**config.mk**
```make
export PLATFORM = asap7
export DESIGN_NAME = link_table_arbiter_flat
export DESIGN_NICKNAME = d
export VERILOG_FILES = /design/src/rtl/link_table_arbiter_if.sv /design/src/rtl/link_table_arbiter.sv /design/src/flat_wrapper.sv
export SDC_FILE = /design/constraint.sdc
export NUM_CORES = 1
export LEC_CHECK = 0
export ABC_CLOCK_PERIOD_IN_PS = 360
export BUFFER_PORTS_ARGS = -buffer_cell BUFx2_ASAP7_75t_R
export CAP_MARGIN = 0
export CELL_PAD_IN_SITES_DETAIL_PLACEMENT = 2
export CELL_PAD_IN_SITES_GLOBAL_PLACEMENT = 2
export CORE_MARGIN = 1
export CORE_UTILIZATION = 36
export CORNER = TC
export CTS_CLUSTER_DIAMETER = 15
export DETAILED_ROUTE_END_ITERATION = 10
export HOLD_SLACK_MARGIN = 10.0
export PLACE_DENSITY_LB_ADDON = 0.12
export SLEW_MARGIN = 20
export SYNTH_ARGS = -nofsm -noshare
export SYNTH_HDL_FRONTEND = slang
export SYNTH_SLANG_ARGS = --single-unit
```
**constraint.sdc**
```tcl
# times in ps, capacitances in fF
create_clock -name clk -period 360 [get_ports clk]
set_clock_uncertainty 15 [all_clocks]
set_input_delay 36 -clock clk [delete_from_list [all_inputs] [get_ports clk]]
set_output_delay 36 -clock clk [all_outputs]
set_load 5 [all_outputs]
```
**src/rtl/link_table_arbiter_if.sv**
```systemverilog
// Bundle between client engines, the link-table controller and the round-robin arbiter.
// The arbiter uses the slave modport; the requesters/controller side uses master.
interface link_table_arbiter_if #(
  parameter int NUM_PORTS     = 4,
  parameter int PORT_ID_WIDTH = 2
);
  // Handshake: a requester holds port_req/port_we stable until it sees a one-cycle
  // port_grant or port_reject, then drops port_req for at least one cycle. The controller
  // answers a one-cycle lt_*_req by raising lt_busy and lowers it when the page op is over.
  logic [NUM_PORTS-1:0]     port_req;
  logic [NUM_PORTS-1:0]     port_we;
  logic [NUM_PORTS-1:0]     port_grant;
  logic [NUM_PORTS-1:0]     port_reject;
  logic [NUM_PORTS-1:0]     port_done;
  logic [NUM_PORTS-1:0]     port_beat;
  logic [PORT_ID_WIDTH-1:0] owner_id;
  logic                     lt_write_req;
  logic                     lt_read_req;
  logic                     lt_busy;
  logic                     lt_beat;
  logic                     data_table_empty;
  logic                     empty_table_empty;
  logic                     timeout_err;

  modport master (
    output port_req, port_we, lt_busy, lt_beat, data_table_empty, empty_table_empty,
    input  port_grant, port_reject, port_done, port_beat, owner_id,
           lt_write_req, lt_read_req, timeout_err
  );

  modport slave (
    input  port_req, port_we, lt_busy, lt_beat, data_table_empty, empty_table_empty,
    output port_grant, port_reject, port_done, port_beat, owner_id,
           lt_write_req, lt_read_req, timeout_err
  );
endinterface

```
**src/rtl/link_table_arbiter.sv**
```systemverilog
// Round-robin arbiter sharing one link-table controller among NUM_PORTS page requesters,
// with table-empty screening, start timeout and per-beat strobe routing to the owner.
module link_table_arbiter #(
  parameter int NUM_PORTS      = 4,
  parameter int PORT_ID_WIDTH  = 2,
  parameter int TIMEOUT_CYCLES = 64
) (
  input  logic                     clk,
  input  logic                     rst_n,
  link_table_arbiter_if.slave      bus,
  output logic [1:0]               o_dbg_state,
  output logic [PORT_ID_WIDTH-1:0] o_dbg_rr_ptr,
  output logic                     o_dbg_op_we
);
  typedef enum logic [1:0] {
    S_IDLE       = 2'd0,
    S_WAIT_START = 2'd1,
    S_WAIT_DONE  = 2'd2
  } state_t;

  localparam int CNT_W = $clog2(TIMEOUT_CYCLES + 1);

  state_t                   r_state;
  logic [PORT_ID_WIDTH-1:0] r_rr_ptr;
  logic [PORT_ID_WIDTH-1:0] r_owner;
  logic                     r_we;
  logic [CNT_W-1:0]         r_cnt;
  logic [NUM_PORTS-1:0]     r_grant;
  logic [NUM_PORTS-1:0]     r_reject;
  logic [NUM_PORTS-1:0]     r_done;
  logic [NUM_PORTS-1:0]     r_beat;
  logic                     r_wr_req;
  logic                     r_rd_req;
  logic                     r_timeout;

  logic                     w_found;
  logic [PORT_ID_WIDTH-1:0] w_win;
  logic                     w_win_we;
  logic                     w_refuse;
  logic [PORT_ID_WIDTH-1:0] w_next_ptr;
  logic [NUM_PORTS-1:0]     w_win_oh;
  logic [NUM_PORTS-1:0]     w_owner_oh;

  // First requesting port at or after r_rr_ptr, wrapping modulo NUM_PORTS.
  always_comb begin : p_search
    int idx;
    idx     = 0;
    w_found = 1'b0;
    w_win   = '0;
    for (int i = 0; i < NUM_PORTS; i++) begin
      idx = int'(r_rr_ptr) + i;
      if (idx >= NUM_PORTS) idx = idx - NUM_PORTS;
      if (!w_found && bus.port_req[PORT_ID_WIDTH'(idx)]) begin
        w_found = 1'b1;
        w_win   = PORT_ID_WIDTH'(idx);
      end
    end
  end

  always_comb begin
    w_win_we   = bus.port_we[w_win];
    w_refuse   = w_win_we ? bus.empty_table_empty : bus.data_table_empty;
    w_next_ptr = (int'(w_win) == NUM_PORTS - 1) ? '0 : w_win + 1'b1;
    w_win_oh   = '0;
    w_owner_oh = '0;
    for (int i = 0; i < NUM_PORTS; i++) begin
      w_win_oh[i]   = (int'(w_win) == i);
      w_owner_oh[i] = (int'(r_owner) == i);
    end
  end

  always_ff @(posedge clk or negedge rst_n) begin
    if (!rst_n) begin
      r_state   <= S_IDLE;
      r_rr_ptr  <= '0;
      r_owner   <= '0;
      r_we      <= 1'b0;
      r_cnt     <= '0;
      r_grant   <= '0;
      r_reject  <= '0;
      r_done    <= '0;
      r_beat    <= '0;
      r_wr_req  <= 1'b0;
      r_rd_req  <= 1'b0;
      r_timeout <= 1'b0;
    end else begin
      r_grant   <= '0;
      r_reject  <= '0;
      r_done    <= '0;
      r_beat    <= '0;
      r_wr_req  <= 1'b0;
      r_rd_req  <= 1'b0;
      r_timeout <= 1'b0;
      case (r_state)
        S_IDLE: begin
          // A busy controller is still draining the previous op, so requests wait.
          if (!bus.lt_busy && w_found) begin
            r_rr_ptr <= w_next_ptr;
            if (w_refuse) begin
              r_reject <= w_win_oh;
            end else begin
              r_grant  <= w_win_oh;
              r_wr_req <= w_win_we;
              r_rd_req <= !w_win_we;
              r_owner  <= w_win;
              r_we     <= w_win_we;
              r_cnt    <= '0;
              r_state  <= S_WAIT_START;
            end
          end
        end
        S_WAIT_START: begin
          if (bus.lt_busy) begin
            r_state <= S_WAIT_DONE;
          end else if (r_cnt == CNT_W'(TIMEOUT_CYCLES - 1)) begin
            r_timeout <= 1'b1;
            r_reject  <= w_owner_oh;
            r_state   <= S_IDLE;
          end else begin
            r_cnt <= r_cnt + 1'b1;
          end
        end
        S_WAIT_DONE: begin
          r_beat <= bus.lt_beat ? w_owner_oh : '0;
          if (!bus.lt_busy) begin
            r_done  <= w_owner_oh;
            r_state <= S_IDLE;
          end
        end
        default: r_state <= S_IDLE;
      endcase
    end
  end

  assign bus.port_grant   = r_grant;
  assign bus.port_reject  = r_reject;
  assign bus.port_done    = r_done;
  assign bus.port_beat    = r_beat;
  assign bus.owner_id     = r_owner;
  assign bus.lt_write_req = r_wr_req;
  assign bus.lt_read_req  = r_rd_req;
  assign bus.timeout_err  = r_timeout;

  assign o_dbg_state  = r_state;
  assign o_dbg_rr_ptr = r_rr_ptr;
  assign o_dbg_op_we  = r_we;
endmodule

```
**src/flat_wrapper.sv**
```systemverilog
// flat-port wrapper written by rule: the top's interface ports become plain ports
module link_table_arbiter_flat 
#(
  parameter int NUM_PORTS      = 4,
  parameter int PORT_ID_WIDTH  = 2,
  parameter int TIMEOUT_CYCLES = 64
)
  (clk, rst_n, o_dbg_state, o_dbg_rr_ptr, o_dbg_op_we, bus_port_req, bus_port_we, bus_lt_busy, bus_lt_beat, bus_data_table_empty, bus_empty_table_empty, bus_port_grant, bus_port_reject, bus_port_done, bus_port_beat, bus_owner_id, bus_lt_write_req, bus_lt_read_req, bus_timeout_err);
  link_table_arbiter_if #(.NUM_PORTS(NUM_PORTS), .PORT_ID_WIDTH(PORT_ID_WIDTH)) bus_i ();
  input  logic clk;
  input  logic rst_n;
  output logic [1:0] o_dbg_state;
  output logic [PORT_ID_WIDTH-1:0] o_dbg_rr_ptr;
  output logic o_dbg_op_we;
  input wire logic [$bits(bus_i.port_req)-1:0] bus_port_req;
  input wire logic [$bits(bus_i.port_we)-1:0] bus_port_we;
  input wire logic [$bits(bus_i.lt_busy)-1:0] bus_lt_busy;
  input wire logic [$bits(bus_i.lt_beat)-1:0] bus_lt_beat;
  input wire logic [$bits(bus_i.data_table_empty)-1:0] bus_data_table_empty;
  input wire logic [$bits(bus_i.empty_table_empty)-1:0] bus_empty_table_empty;
  output wire logic [$bits(bus_i.port_grant)-1:0] bus_port_grant;
  output wire logic [$bits(bus_i.port_reject)-1:0] bus_port_reject;
  output wire logic [$bits(bus_i.port_done)-1:0] bus_port_done;
  output wire logic [$bits(bus_i.port_beat)-1:0] bus_port_beat;
  output wire logic [$bits(bus_i.owner_id)-1:0] bus_owner_id;
  output wire logic [$bits(bus_i.lt_write_req)-1:0] bus_lt_write_req;
  output wire logic [$bits(bus_i.lt_read_req)-1:0] bus_lt_read_req;
  output wire logic [$bits(bus_i.timeout_err)-1:0] bus_timeout_err;
  assign bus_i.port_req = bus_port_req;
  assign bus_i.port_we = bus_port_we;
  assign bus_i.lt_busy = bus_lt_busy;
  assign bus_i.lt_beat = bus_lt_beat;
  assign bus_i.data_table_empty = bus_data_table_empty;
  assign bus_i.empty_table_empty = bus_empty_table_empty;
  assign bus_port_grant = bus_i.port_grant;
  assign bus_port_reject = bus_i.port_reject;
  assign bus_port_done = bus_i.port_done;
  assign bus_port_beat = bus_i.port_beat;
  assign bus_owner_id = bus_i.owner_id;
  assign bus_lt_write_req = bus_i.lt_write_req;
  assign bus_lt_read_req = bus_i.lt_read_req;
  assign bus_timeout_err = bus_i.timeout_err;
  link_table_arbiter #(.NUM_PORTS(NUM_PORTS), .PORT_ID_WIDTH(PORT_ID_WIDTH), .TIMEOUT_CYCLES(TIMEOUT_CYCLES)) u_core (.clk(clk), .rst_n(rst_n), .bus(bus_i), .o_dbg_state(o_dbg_state), .o_dbg_rr_ptr(o_dbg_rr_ptr), .o_dbg_op_we(o_dbg_op_we));
endmodule
```
==> flow_summary.toml, run 1 <==
[timing]
finalSetupViolCount = 0
rsz0062_at_grt = "no"
min_period_ps = 351
clock.fmax_mhz = 2850
fin_ws_ps = 8.96
relSlewSlack_pct = 64.4
finalMaxSlewViolations = 0
finalSetupTns_ps = 0
finalCritPeriodShare_pct = 97.5
tightestPinTransition_ps = 114
hold_viol_final = 0

[floorplanning]
die_h_um = 10.7
core_area_um2 = 72.3
core.rowCount = 31
die-area_um2 = 114
die-width_um = 10.7
num_io_pins = 40
start_util_pct = 37.5

[synth]
ys_seq_elements = 33
ys_async_sr_fraction_pct = 100
ys_warn_count = 1
syn_inst = 200
syn_area_um2 = 27.1
yosysSeqAreaShare_pct = 46.1
synthFlopType = "DFFASRHQNx1"
synth_cell_types = 32
syn_area_per_cell_um2 = 0.136

[placement]
dp_slack_ps = 13.7
placed_cells = 333
portBuffers = 39
post_dp_cell_area_um2 = 33.1
routabilityCongestion = 0.541
place_hpwl_um = 448

[worst_hold_path]
hp-class = "primary input to asynchronous set/reset pin"

[setup_path]
path_max_fanout = 9
regToRegStartpoint = "u_core.o_dbg_rr_ptr[1]$_DFFE_PN0P_"
startpoint_type = "flip-flop"
worstSetupEndpointType = "flip-flop"
cp.required_ps = 378
crit_chain = "BUFx3 -> OA31x2 -> OA211x2 -> OR5x1 -> OA21x2 -> NAND2x2 -> AND3x1"
reg2reg_to = "u_core.bus.port_grant[3]$_DFF_PN0_"
cp.arrival_ps = 369
crit_type = "flip-flop to flip-flop"
r2r_slack_ps = 9
slowest_stage = "DFFASRHQNx1"
crit_buf_inv = 1
reg2reg_depth = 7
critPathTopFamily = "simple AND/OR/NAND/NOR gates"
cpPeakStageDelay_ps = 82

[clock_network]
cts_tree = "done"
cts_setup_buffers = 0
cts_root_buffer = "BUFx2"
numCtsBuffers = 5
clock_sinks = 33
clk_pin_slew_worst_paths_ps = 32
clock_latency_ps = 52
h-tree-depth = 2
clk_path_buf_depth = 2

[pwr]
power_density_nw_per_um2 = 12400
power_frac_seq_pct = 30.9
pwr-share-comb_pct = 54.3
pwr-share-clk_pct = 14.8
power.static_leakage_nw = 24.1
switching_share_pct = 46.1
p_sw_uw = 198
ir_drop_v = 0.00234
internal-power_uw = 231

[drt]
vias = 2058
wirelength_um = 586
drt_iter0_drc = 45
drtAntennaViolNets = 0
firstDrtPassIters = 2
vias_per_cell = 5.88
avgRoutedWirePerCell_um = 1.67
drc = 0

[finish]
fin_area_um2 = 34.5
drive_above_1_share_pct = 36.5
final_nets = 301
area_growth_pct = 27.0
antenna_cells = 0
layout.cells.non_filler = 350
utilization_pct = 47.7

[outcome]
outcome = "completed"

[global_route]
grt_pass1_wl_um = 958
grt_pass1_vias = 2110
grtUsageTotal_pct = 6.63
grt_max_degree = 26
grt_overflow = 0

[run]
maxCapViolations = 0
==> sequential cells by signal, indices dropped and copies added, names as in the netlist <==
register and count:
u_core.bus.port_done 4, u_core.bus.port_grant 4, u_core.o_dbg_op_we 1, u_core.bus.timeout_err 1, u_core.bus.port_reject 4, u_core.o_dbg_rr_ptr 2
u_core.r_cnt 7, u_core.bus.lt_read_req 1, u_core.o_dbg_state 2, u_core.bus.owner_id 2, u_core.bus.lt_write_req 1, u_core.bus.port_beat 4
==> synth_stat cells (all sizes together) (3+ instances only) <==
cell / n / area share [%]
AND3: 19 / 6.1
OR2: 3 / 0.97
OA211: 6 / 2.6
BUF: 7 / 2.5
OAI21: 8 / 3.4
INV: 43 / 7.0
DFFASRHQN: 33 / 46
OR4: 3 / 1.1
OR3: 15 / 4.8
AND2: 13 / 4.6
AO21: 11 / 3.7
OA21: 11 / 4.1
AOI21: 3 / 1.3
NOR2: 6 / 1.9
NAND2: 3 / 1.2
==> layout make-up <==
cell class | count | area (µm²)
fillers | 523 | 37.8
clock inverters | 1 | 0.0729
tie cells | 33 | 1.44
inverters | 43 | 1.90
well taps | 62 | 1.81
clock buffers | 7 | 0.612
repair buffers | 55 | 4.11
flip-flops and latches | 33 | 12.5
multi-input cells | 116 | 12.0
==> cell families after synthesis <==
logic type,Yosys count,synth area share (%)
other,1,0.161
AO/OA/AOI/OAI,49,21.2
buffers and inverters,50,9.46
flip-flops,33,46.1
AND/OR/NAND/NOR,67,23.1
==> worst max-delay path by stage <==
| stage | from | to | cells past startpoint |
|---|---|---|---|
| finish | u_core.o_dbg_rr_ptr[1]$_DFFE_PN0P_ | u_core.bus.port_grant[3]$_DFF_PN0_ | 7 |
| global route | u_core.o_dbg_rr_ptr[1]$_DFFE_PN0P_ | u_core.bus.port_grant[0]$_DFF_PN0_ | 7 |
| CTS | u_core.o_dbg_rr_ptr[1]$_DFFE_PN0P_ | u_core.bus.port_grant[0]$_DFF_PN0_ | 7 |
| detailed placement | u_core.o_dbg_rr_ptr[1]$_DFFE_PN0P_ | u_core.bus.port_grant[3]$_DFF_PN0_ | 7 |
| global placement | u_core.o_dbg_rr_ptr[1]$_DFFE_PN0P_ | u_core.bus.port_grant[3]$_DFF_PN0_ | 7 |
| floorplan | u_core.r_cnt[2]$_DFFE_PN0P_ | u_core.r_cnt[6]$_DFFE_PN0P_ | 8 |
==> worst register-to-register path, stage delays in order (launching register included) <==
cell	delay [ps]
DFFASRHQNx1	82
BUFx3	34
OA31x2	24
OA211x2	40
OR5x1	47
OA21x2	32
NAND2x2	28
AND3x1	29
==> cells in the final DEF (no fill, tap or decap), drive strengths merged, types with 3 or more instances in the layout <==
master,netlist,layout
AOI21,3,3
OA21,11,11
AO21,11,11
AND3,19,19
NAND2,3,3
OR2,3,3
BUF,7,62
OR4,3,3
NOR2,6,6
TIEHI,1,33
OAI21,8,8
OA211,6,6
DFFASRHQN,33,33
AND2,13,13
INV,43,44
OR3,15,15
==> metrics by stage <==
stage	power (mW)	hold slack [ps]
2_1_floorplan	0.319	-0.163
3_3_place_gp	0.364	43.1
3_5_place_dp	0.367	45.0
4_1_cts	0.432	10.0
5_1_grt	0.447	11.1
6_report	0.429	13.6
==> repair_timing <==
action,CTS,global route
gates resized for setup,0,0
hold endpoints to repair,43,1
hold buffers,8,1
setup endpoints to repair,0,1
==> power groups by stage <==
stage	clock [mW]	sequential (mW)	combinational [mW]
after detailed placement	0	0.135	0.231
after floorplan	0	0.123	0.196
after global placement	0	0.135	0.229
after global routing	0.0685	0.134	0.244
after CTS	0.0654	0.133	0.234
final	0.0636	0.133	0.233
==> metal layers <==
metal / global-route usage (%) / wire, µm / share of wire (%)
M2: 13.4 / 218 / 37
M3: 14.0 / 294 / 50
M4: 2.60 / 50 / 8.5
M5: 2.29 / 22 / 3.8
M6: 0 / 0 / 0
M7: 0 / 0 / 0
No activity file was read; power rests on OpenSTA's default activity.
==> inputs of run 2 (changes only) <==
--- a/config.mk
+++ b/config.mk
@@ -10,7 +10,8 @@
 export CAP_MARGIN = 0
 export CELL_PAD_IN_SITES_DETAIL_PLACEMENT = 2
 export CELL_PAD_IN_SITES_GLOBAL_PLACEMENT = 2
-export CORE_MARGIN = 1
+export CORE_ASPECT_RATIO = 0.7
+export CORE_MARGIN = 0.5
 export CORE_UTILIZATION = 36
 export CORNER = TC
 export CTS_CLUSTER_DIAMETER = 15
==> flow_summary.toml, run 2 (synthesis results as in run 1) <==
[outcome]
outcome = "completed"

[timing]
clock.fmax_mhz = 2830
finalCritPeriodShare_pct = 98.3
relSlewSlack_pct = 69.1
finalMaxSlewViolations = 0
finalSetupViolCount = 0
finalSetupTns_ps = 0
min_period_ps = 354
tightestPinTransition_ps = 98.9
rsz0062_at_grt = "no"
hold_viol_final = 0

[setup_path]
path_max_fanout = 5
worstSetupEndpointType = "flip-flop"
cp.required_ps = 377
startpoint_type = "flip-flop"
cp.arrival_ps = 371
crit_type = "flip-flop to flip-flop"

[finish]
max_flop_register = "u_core.r_cnt"
largest_reg_flops = 7
drive_above_1_share_pct = 37.1
utilization_pct = 47.6
final_nets = 304
final_common_cell = "BUFx2"
antenna_cells = 0
area_growth_pct = 27.0
layout_common_cells = "BUFx2, INVx1, DFFASRHQNx1, TIEHIx1, AND3x1"

[global_route]
grtUsageTotal_pct = 7.84
grt_pass1_vias = 1952
grt_pass1_wl_um = 906
grt_overflow = 0
grt_max_degree = 22

[drt]
firstDrtPassIters = 2
drtAntennaViolNets = 0
drc = 0
vias_per_cell = 5.95
vias = 2042
drt_iter0_drc = 24
avgRoutedWirePerCell_um = 1.64
wirelength_um = 563

[floorplanning]
num_io_pins = 40
die-area_um2 = 94.0
start_util_pct = 37.5
die_h_um = 8.26
core_area_um2 = 72.4
die-width_um = 11.4
core.rowCount = 26

[clock_network]
cts-resized-gates = 0
h-tree-depth = 2
clock_latency_ps = 52
clk_path_buf_depth = 2
clk_pin_slew_worst_paths_ps = 32
cts_root_buffer = "BUFx2"
cts_tree = "done"
numCtsBuffers = 5
clock_sinks = 33

[pwr]
internal-power_uw = 237
ir_drop_v = 0.00247
p_sw_uw = 199
power_density_nw_per_um2 = 12600
power.static_leakage_nw = 24.6
switching_share_pct = 45.6
pwr-share-clk_pct = 14.7
power_frac_seq_pct = 29.8
pwr-share-comb_pct = 55.4

[run]
maxCapViolations = 0

[placement]
place_hpwl_um = 428
routabilityCongestion = 0.536
portBuffers = 39

[worst_hold_path]
hp-class = "primary input to asynchronous set/reset pin"
==> run 2: repair_timing <==
action,in CTS,in global routing
setup endpoints to repair,6,2
hold buffers,8,0
setup buffers,2,1
cloned,0,0
pin swaps,0,1
hold endpoints to repair,43,0
==> run 2: cell type report <==
| class | count | area, µm² |
|---|---|---|
| tie | 33 | 1.44 |
| inverter | 43 | 1.90 |
| fill | 532 | 38.0 |
| clock buffer | 7 | 0.612 |
| tap | 52 | 1.52 |
| multi-input combinational | 116 | 12.0 |
| clock inverter | 1 | 0.0729 |
| timing repair buffer | 58 | 4.39 |
| sequential | 33 | 12.5 |
==> run 2: path summary, 6_finish.rpt <==
path | start | endpoint | slack (ps) | cells past startpoint
worst min register to register | u_core.o_dbg_op_we$_DFFE_PN0P_ | u_core.o_dbg_op_we$_DFFE_PN0P_ | 40 | 1
min in group clk | bus_empty_table_empty | u_core.o_dbg_op_we$_DFFE_PN0P_ | 20 | 4
worst max register to register | u_core.o_dbg_rr_ptr[1]$_DFFE_PN0P_ | u_core.o_dbg_op_we$_DFFE_PN0P_ | 6 | 7
worst min-delay path | rst_n | u_core.bus.port_done[0]$_DFF_PN0_ | 16 | 4
worst max-delay path | u_core.o_dbg_rr_ptr[1]$_DFFE_PN0P_ | u_core.o_dbg_op_we$_DFFE_PN0P_ | 6 | 7
max in group asynchronous | rst_n | u_core.bus.port_beat[2]$_DFF_PN0_ | 226 | 5
==> run 2: routing by layer <==
layer / wire length, µm / up-vias / global-route usage [%]
M1: - / 820 / -
M2: 241 / 1120 / 19.2
M3: 264 / 79 / 14.7
M4: 43 / 23 / 2.16
M5: 14 / 0 / 2.38
M6: 0 / 0 / 0
M7: 0 / - / 0
==> run 2: per-stage QoR <==
step	power (mW)	setup WS (ps)	cell area [µm²]	cells	hold WS [ps]
6_report	0.436	6.15	34.5	343	15.6
3_3_place_gp	0.365	2.66	32.9	324	42.0
3_5_place_dp	0.367	-3.57	32.9	324	42.4
5_1_grt	0.454	0.256	34.5	343	13.9
2_1_floorplan	0.319	26.3	28.5	232	-0.163
4_1_cts	0.437	6.52	34.4	342	13.2
==> run 2: power by group through the flow <==
stage | Sequential (mW) | Clock [mW] | Combinational [mW]
2_1_floorplan | 0.123 | 0 | 0.196
5_1_grt | 0.132 | 0.0694 | 0.253
6_report | 0.130 | 0.0642 | 0.242
3_5_place_dp | 0.135 | 0 | 0.232
3_3_place_gp | 0.134 | 0 | 0.231
4_1_cts | 0.130 | 0.0659 | 0.241
==> run 2: critical path, cell delays in order, from the launching register on <==
cell and delay (ps):
DFFASRHQNx1 85, AND2x4 34, AO21x1 32, AO221x1 41, OR3x1 37, OA211x2 41
OR3x1 37, OAI21x1 10
